## src/rtl/interrupt_seq.sv

```systemverilog
`default_nettype none
// ============================================================================
// Module   : interrupt_seq
// Brief    : 6502-style interrupt/BRK entry sequencer: pushes PC and P, then
//            fetches the NMI or IRQ/BRK vector over a simple byte bus.
// Revision : 1.0 - initial release
// ============================================================================
module interrupt_seq #(
    parameter logic [7:0]  STACK_PAGE = 8'h01,
    parameter logic [15:0] NMI_VEC    = 16'hFFFA,
    parameter logic [15:0] IRQ_VEC    = 16'hFFFE
) (
    input  logic        ph1,
    input  logic        reset,
    input  logic        irq,
    input  logic        nmi,
    input  logic        brk_req,
    input  logic        boundary,
    input  logic [15:0] pc_in,
    input  logic [7:0]  sp_in,
    input  logic [7:0]  p_in,
    input  logic [7:0]  din,
    output logic [15:0] addr,
    output logic [7:0]  dout,
    output logic        we,
    output logic        busy,
    output logic        done,
    output logic [15:0] pc_out,
    output logic [7:0]  sp_out,
    output logic [7:0]  p_out
);

    typedef enum logic [2:0] {
        IDLE     = 3'd0,
        DUMMY    = 3'd1,
        PUSH_PCH = 3'd2,
        PUSH_PCL = 3'd3,
        PUSH_P   = 3'd4,
        VEC_LO   = 3'd5,
        VEC_HI   = 3'd6,
        DONE     = 3'd7
    } state_t;

    state_t      state_q,    state_d;
    logic        nmi_prev_q;
    logic        nmi_pend_q, nmi_pend_d;
    logic [15:0] pc_q,       pc_d;
    logic [7:0]  sp_q,       sp_d;
    logic [7:0]  p_q,        p_d;
    logic        brk_q,      brk_d;
    logic        vec_nmi_q,  vec_nmi_d;
    logic [7:0]  pcl_q,      pcl_d;
    logic [15:0] pc_out_q,   pc_out_d;
    logic [7:0]  sp_out_q,   sp_out_d;
    logic [7:0]  p_out_q,    p_out_d;

    logic        w_nmi_edge;
    logic        w_start;
    logic [15:0] w_vec_base;
    logic [7:0]  w_p_push;

    always_ff @(posedge ph1 or posedge reset) begin
        if (reset) begin
            state_q    <= IDLE;
            nmi_prev_q <= 1'b0;
            nmi_pend_q <= 1'b0;
            pc_q       <= 16'h0000;
            sp_q       <= 8'h00;
            p_q        <= 8'h00;
            brk_q      <= 1'b0;
            vec_nmi_q  <= 1'b0;
            pcl_q      <= 8'h00;
            pc_out_q   <= 16'h0000;
            sp_out_q   <= 8'h00;
            p_out_q    <= 8'h00;
        end else begin
            state_q    <= state_d;
            nmi_prev_q <= nmi;
            nmi_pend_q <= nmi_pend_d;
            pc_q       <= pc_d;
            sp_q       <= sp_d;
            p_q        <= p_d;
            brk_q      <= brk_d;
            vec_nmi_q  <= vec_nmi_d;
            pcl_q      <= pcl_d;
            pc_out_q   <= pc_out_d;
            sp_out_q   <= sp_out_d;
            p_out_q    <= p_out_d;
        end
    end

    always_comb begin
        w_nmi_edge = nmi & ~nmi_prev_q;
        w_start    = boundary & (nmi_pend_q | brk_req | (irq & ~p_in[2]));
        w_vec_base = vec_nmi_q ? NMI_VEC : IRQ_VEC;
        // Pushed status always has bit5 set; bit4 marks a software (BRK) entry
        w_p_push   = (p_q & 8'hCF) | 8'h20 | {3'b000, brk_q, 4'h0};

        state_d    = state_q;
        nmi_pend_d = nmi_pend_q | w_nmi_edge;
        pc_d       = pc_q;
        sp_d       = sp_q;
        p_d        = p_q;
        brk_d      = brk_q;
        vec_nmi_d  = vec_nmi_q;
        pcl_d      = pcl_q;
        pc_out_d   = pc_out_q;
        sp_out_d   = sp_out_q;
        p_out_d    = p_out_q;
        addr       = 16'h0000;
        dout       = 8'h00;
        we         = 1'b0;
        busy       = 1'b0;
        done       = 1'b0;

        case (state_q)
            IDLE: begin
                if (w_start) begin
                    state_d = DUMMY;
                    pc_d    = pc_in;
                    sp_d    = sp_in;
                    p_d     = p_in;
                    brk_d   = ~nmi_pend_q & brk_req;
                end
            end
            DUMMY: begin
                busy    = 1'b1;
                state_d = PUSH_PCH;
            end
            PUSH_PCH: begin
                busy    = 1'b1;
                addr    = {STACK_PAGE, sp_q};
                dout    = pc_q[15:8];
                we      = 1'b1;
                sp_d    = sp_q - 8'd1;
                state_d = PUSH_PCL;
            end
            PUSH_PCL: begin
                busy    = 1'b1;
                addr    = {STACK_PAGE, sp_q};
                dout    = pc_q[7:0];
                we      = 1'b1;
                sp_d    = sp_q - 8'd1;
                state_d = PUSH_P;
            end
            PUSH_P: begin
                busy    = 1'b1;
                addr    = {STACK_PAGE, sp_q};
                dout    = w_p_push;
                we      = 1'b1;
                sp_d    = sp_q - 8'd1;
                state_d = VEC_LO;
            end
            VEC_LO: begin
                // A late NMI still wins here; a fresh edge this cycle stays pending
                busy      = 1'b1;
                vec_nmi_d = nmi_pend_q;
                addr      = nmi_pend_q ? NMI_VEC : IRQ_VEC;
                pcl_d     = din;
                if (nmi_pend_q) begin
                    nmi_pend_d = w_nmi_edge;
                end
                state_d   = VEC_HI;
            end
            VEC_HI: begin
                busy     = 1'b1;
                addr     = w_vec_base + 16'd1;
                pc_out_d = {din, pcl_q};
                sp_out_d = sp_q;
                p_out_d  = (p_q | 8'h24) & 8'hEF;
                state_d  = DONE;
            end
            DONE: begin
                done    = 1'b1;
                state_d = IDLE;
            end
            default: begin
                state_d = IDLE;
            end
        endcase
    end

    assign pc_out = pc_out_q;
    assign sp_out = sp_out_q;
    assign p_out  = p_out_q;

endmodule
`default_nettype wire

```

## config.mk

```make
export PLATFORM = ihp-sg13g2
export DESIGN_NAME = interrupt_seq
export DESIGN_NICKNAME = d
export VERILOG_FILES = /design/src/rtl/interrupt_seq.sv
export SDC_FILE = /design/constraint.sdc
export NUM_CORES = 1
export LEC_CHECK = 0
export BUFFER_PORTS_ARGS = -buffer_cell sg13g2_buf_2
export CAP_MARGIN = 5
export CORE_AREA = 18 18 164 167
export DETAILED_ROUTE_END_ITERATION = 10
export DIE_AREA = 0 0 182 185
export HOLD_SLACK_MARGIN = 0.02
export SETUP_SLACK_MARGIN = 0.4
export SLEW_MARGIN = 15
export SYNTH_ARGS = -nofsm -noshare
export SYNTH_HDL_FRONTEND = slang
export SYNTH_SLANG_ARGS = --single-unit
```

## constraint.sdc

```tcl
create_clock -name ph1 -period 2.8 [get_ports ph1]
set_clock_uncertainty 0.1 [all_clocks]
set_input_delay 0.56 -clock ph1 [delete_from_list [all_inputs] [get_ports ph1]]
set_output_delay 0.56 -clock ph1 [all_outputs]
set_load 0.01 [all_outputs]
```

==> results_dict.tcl, run 1 <==
set metrics [dict create \
    total_leakage_power_nw 906 \
    internal_power_w 0.00379 \
    die-area_sq_mm 0.0337 \
    worst_pin_slew_ns 0.262 \
    syn_inst 291 \
    max-vdd-ir-drop_v 0.00298 \
    drtPass1Iterations 4 \
    n_fill_cell 1352 \
    cap_viol_max_count 0 \
    slew_headroom 0.896 \
    hold_class "reg2reg" \
    fmax_mhz 484 \
    cp-start-kind "register" \
    ant_nets 0 \
    place_congestion 0.523 \
    grt_remaining_overflow 0 \
    cts_hold_buf 0 \
    antenna_found_initial 0 \
    drv_fanout 1 \
    clock_path_buffers 2 \
    start_util 0.293 \
    area_delta_synth_final_pct 25.0 \
    cts_buffers 17 \
    yosysSeqAreaShare 0.586 \
    clk_pin_slew_ns 0.03 \
    dp.final_hpwl_microns 9650 \
    fin_util 0.366 \
    setup_viol 0 \
    die_w_microns 182 \
    tns_ns 0 \
    grt_pass1_wl_microns 18800 \
    p_comb_frac 0.294 \
    diodes 0 \
    clock_power_share 0.241 \
    wl_microns 12300 \
    ctsResizeCount 0 \
    drc 0 \
    slew_violations 0 \
    layout_commonest_cell "buf_2" \
    cp_max_fo 8 \
    max_stage_delay_ns 0.26 \
    yosysUniqueCellTypes 35 \
    drtIter0Drc 111 \
    violations "fanout limit" \
    cp_top_family "buffers and inverters" \
    crit_top_cell "buf_1" \
    clock_latency_ns 0.29 \
    grtUsageTotal 0.0509 \
    ys_ff_latch 75 \
    finalHoldWorstSlack_ns 0.180 \
    p_sw_w 0.00128 \
    synth_area_sq_mm 0.00627 \
    post-cts-setup-buffers 0 \
    wl_per_cell_microns 29.3 \
    cts_sinks 75 \
    pin_count 105 \
    port_buffers 101 \
    vias 2400 \
    min_period_ns 2.07 \
    grt_pass1_vias 2674 \
    worst-setup-path-type "reg2out" \
    fin_crit_sh 0.738 \
    swShare 0.253 \
    final_nets 462 \
    metal4_length_microns 63 \
    crit_path_end_kind "output port" \
    vias_per_cell 5.73 \
    grt_max_degree 17 \
    ys.flop_type "dfrbpq_1" \
    cts_tree "built" \
    metal2_length_microns 6820 \
    tap_cells 0 \
    status "finished with violations" \
    worst-path-buf-inv 4 \
    die_y_microns 185 \
    p_per_area_mw_per_mm2 647 \
    finalHoldViolCount 0 \
    fp.coreArea_sq_mm 0.0214 \
    p_seq_frac 0.465 \
    fp-row-count 39 \
    ys_warn_count 1 \
    wl_metal3_microns 5380 \
    final_cell_mix "buf_2 (101), dfrbpq_1 (75), mux2_1 (58)" \
    synth_fp_nets 337 \
    avgSynthCellArea_sq_um 21.6 \
    cts_max_level 4 \
    cts-root-buf "buf_8" \
    numPlacedInstances 397 \
    cp.required_ns 2.14 \
    path_cells "buf_1, buf_1, mux2_1, a22oi_1, inv_1, buf_2" \
    cpMaxStageDelayCell "buf_1" \
    rsz0062_at_grt "no" \
    finalNonFillerCells 419 \
    drive_above_1_share 0.310 \
    cp.arrival_ns 1.41 \
]
-- power groups by stage --
| stage | clock network, W | logic, W | registers [W] |
|---|---|---|---|
| after floorplan | 0 | 0.00105 | 0.00236 |
| after global routing | 0.00129 | 0.00165 | 0.00241 |
| after detailed placement | 0 | 0.00151 | 0.00238 |
| after global placement | 0 | 0.00149 | 0.00236 |
| after CTS | 0.00124 | 0.00152 | 0.00237 |
| final | 0.00122 | 0.00149 | 0.00236 |
-- final cells by class --
| class | count | area [sq um] | share of cell area |
|---|---|---|---|
| Clock buffer | 17 | 749 | 0.0955 |
| Clock inverter | 5 | 27.2 | 0.00347 |
| Inverter | 21 | 114 | 0.0146 |
| Multi-Input combinational cell | 169 | 2140 | 0.272 |
| Sequential cell | 75 | 3670 | 0.468 |
| Tie cell | 1 | 7.26 | 0.000925 |
| Timing Repair Buffer | 131 | 1130 | 0.145 |
-- cell families (layout without fill, tap and decap cells) --
group,Yosys count,after routing,share of synthesized area
other,1,1,0.00116
and+or+nand+nor,53,53,0.0755
AOI/OAI and AO/OA,53,53,0.0832
muxes,61,61,0.177
buffers and inverters,46,174,0.0726
xor gates and xnor gates,2,2,0.00463
DFF,75,75,0.586
-- final timing paths --
kind,startpoint,end,slack [ns],depth (start not counted)
max in group asynchronous,reset,state_q[2],1.54,4
worst min register to register,sp_out[4],sp_out[4],0.18,2
worst max-delay path,state_q[0],dout[1],0.73,6
worst min-delay path,sp_out[4],sp_out[4],0.18,2
worst max register to register,state_q[0],pc_out[3],1.12,6
min in group asynchronous,reset,pc_q[8],0.51,2
-- flip-flops by register name (all words and copies together), names as in the netlist --
signal      flops
vec_nmi_q       1
sp_q            8
pc_q           16
brk_q           1
nmi_pend_q      1
p_q             6
pc_out         16
state_q         3
sp_out          8
p_out           6
pcl_q           8
nmi_prev_q      1
-- tightest hold or removal path, delay by kind of cell, from the launching register on --
family,cells,cell delay [ns]
AOI/OAI and AO/OA,1,0.04
DFF,1,0.17
and+or+nand+nor,1,0.03
-- synthesized netlist by cell type, drive strengths merged (2+ instances only) --
| cell | n | area (sq um) |
|---|---|---|
| a21o | 3 | 41.7 |
| buf | 25 | 341 |
| nand2 | 14 | 102 |
| a22oi | 12 | 130 |
| nor3 | 4 | 43.5 |
| o21ai | 23 | 209 |
| nor4 | 2 | 32.7 |
| a21oi | 15 | 142 |
| nor2 | 17 | 131 |
| dfrbpq | 75 | 3670 |
| inv | 21 | 114 |
| nor2b | 2 | 21.8 |
| and2 | 3 | 27.2 |
| mux2 | 61 | 1110 |
| or2 | 2 | 18.1 |
| nand2b | 5 | 50.8 |
-- through the flow --
stage / total power [W] / area (sq um) / worst slack, ns
finish: 0.00508 / 7840 / 0.734
global route: 0.00535 / 7840 / 0.605
CTS: 0.00514 / 7840 / 0.689
detailed placement: 0.00389 / 7070 / 0.982
global placement: 0.00386 / 7070 / 0.998
floorplan: 0.00341 / 6270 / 0.628
-- layer usage --
| metal | vias to the layer above | track usage | share of wire |
|---|---|---|---|
| Metal4 | 0 | 0 | 0.0051 |
| Metal3 | 18 | 0.0796 | 0.44 |
| Metal5 | - | 0 | 0 |
| Metal1 | 1305 | - | - |
| Metal2 | 1077 | 0.130 | 0.56 |
No activity file was read; power rests on OpenSTA's default activity.
==> run 2, diff against run 1 <==
Clock period 2.8 ns to 2.15 ns, I/O delays scaled along.
==> results_dict.tcl, run 2 (synthesized netlist as in run 1, its figures left out) <==
set metrics [dict create \
    status "finished with violations" \
    violations "fanout limit" \
    cts_tree "built" \
    wl_microns 12500 \
    finalHoldWorstSlack_ns 0.137 \
    cts-root-buf "buf_8" \
    min_period_ns 1.64 \
    internal_power_w 0.00500 \
    wl_per_cell_microns 29.0 \
    clk_pin_slew_ns 0.03 \
    drv_fanout 1 \
    cts_max_level 4 \
    fin_util 0.373 \
    fp.coreArea_sq_mm 0.0214 \
    numPlacedInstances 405 \
    grt_pass1_wl_microns 18800 \
    die-area_sq_mm 0.0337 \
    hold_class "in2reg" \
    die_y_microns 185 \
    final_nets 473 \
    final_cell_mix "buf_2 (103), dfrbpq_1 (72), mux2_1 (58)" \
    cp_max_fo 8 \
    slew_violations 0 \
    p_seq_frac 0.463 \
    vias 2429 \
    fmax_mhz 611 \
    slew_headroom 0.894 \
    tns_ns 0 \
    antenna_found_initial 0 \
    drtIter0Drc 125 \
    p_sw_w 0.00168 \
    cts_hold_buf 0 \
    p_per_area_mw_per_mm2 836 \
    finalHoldViolCount 0 \
    clock_power_share 0.236 \
    worst-path-buf-inv 3 \
    worst-setup-path-type "reg2out" \
    grt_pass1_vias 2620 \
    worstHoldStart "nmi" \
    path_cells "buf_2, nor2_2, and2_2, a22oi_1, inv_1, buf_2" \
    drtPass1Iterations 4 \
    grtUsageTotal 0.0512 \
    crit_top_cell "buf_2" \
    swShare 0.251 \
    diodes 0 \
    cts_sinks 75 \
    setup_viol 0 \
    fp-row-count 39 \
    power_w 0.00668 \
    drive_above_1_share 0.335 \
    pin_count 105 \
    port_buffers 101 \
    cts_buffers 17 \
    crit_path_end_kind "output port" \
    dp.final_hpwl_microns 9860 \
    die_w_microns 182 \
    clock_path_buffers 2 \
    grt_max_degree 17 \
    cp-start-kind "register" \
    tap_cells 0 \
    cp_top_family "simple AND/OR/NAND/NOR gates" \
    ant_nets 0 \
    fin_crit_sh 0.761 \
    total_leakage_power_nw 900 \
    finalNonFillerCells 430 \
    max-vdd-ir-drop_v 0.00782 \
    vias_per_cell 5.65 \
    rsz0062_at_grt "no" \
    cap_viol_max_count 0 \
    reg2reg_from "state_q[0]" \
    cpMaxStageDelayCell "dfrbpq_2" \
    cp.required_ns 1.62 \
    max_stage_delay_ns 0.21 \
    p_comb_frac 0.301 \
    drc 0 \
    layout_commonest_cell "buf_2" \
    cp.arrival_ns 1.11 \
    place_congestion 0.511 \
    worst_pin_slew_ns 0.265 \
    area_delta_synth_final_pct 27.4 \
    grt_remaining_overflow 0 \
    cp-startpoint "state_q[0]" \
    start_util 0.293 \
    clock_latency_ns 0.29 \
]
-- run 2: changes by cell type in the layout (fill, tap and decap cells not counted), sizes merged --
| cell | change |
|---|---|
| buf | +11 |
-- run 2: layout make-up --
| class | count | area [sq um] |
|---|---|---|
| Sequential cell | 75 | 3680 |
| Clock inverter | 5 | 27.2 |
| Inverter | 21 | 116 |
| Timing Repair Buffer | 142 | 1270 |
| Fill cell | 1336 | 13400 |
| Tie cell | 1 | 7.26 |
| Clock buffer | 17 | 749 |
| Multi-Input combinational cell | 169 | 2140 |
-- run 2: final timing paths --
check / to / slack, ns / depth (start not counted)
setup reg to reg: sp_q[6] / 0.73 / 7
max in group asynchronous: pc_q[10] / 1.12 / 4
hold reg to reg: sp_out[7] / 0.19 / 2
setup / recovery: dout[2] / 0.51 / 6
hold / removal: nmi_prev_q / 0.14 / 1
min in group asynchronous: p_q[1] / 0.28 / 2
-- run 2: what timing repair did --
action                                  in CTS  in global routing
setup buffers                                0                  3
endpoints found under the setup margin      23                 25
hold endpoints to repair                     0                  0
resized for setup                            6                 10
pin swaps                                    0                  3
-- run 2: power by group through the flow --
stage / sequential (W) / clock, W / combinational (W)
5_1_grt: 0.00316 / 0.00168 / 0.00222
3_5_place_dp: 0.00311 / 0 / 0.00198
2_1_floorplan: 0.00307 / 0 / 0.00136
3_3_place_gp: 0.00308 / 0 / 0.00195
4_1_cts: 0.00310 / 0.00161 / 0.00200
6_report: 0.00309 / 0.00158 / 0.00201
-- run 2: per-stage QoR --
step                setup WS, ns  instance area, sq um
global placement           0.552                  7150
floorplan                  0.760                  6280
CTS                        0.409                  7940
global route               0.411                  8000
detailed placement         0.532                  7150
finish                     0.513                  8000
-- run 2: routing by layer --
layer,wire length (microns),up-vias,GRT usage
Metal1,-,1324,-
Metal2,6730,1083,0.125
Metal3,5640,20,0.0847
Metal4,106,2,0
Metal5,2,-,0
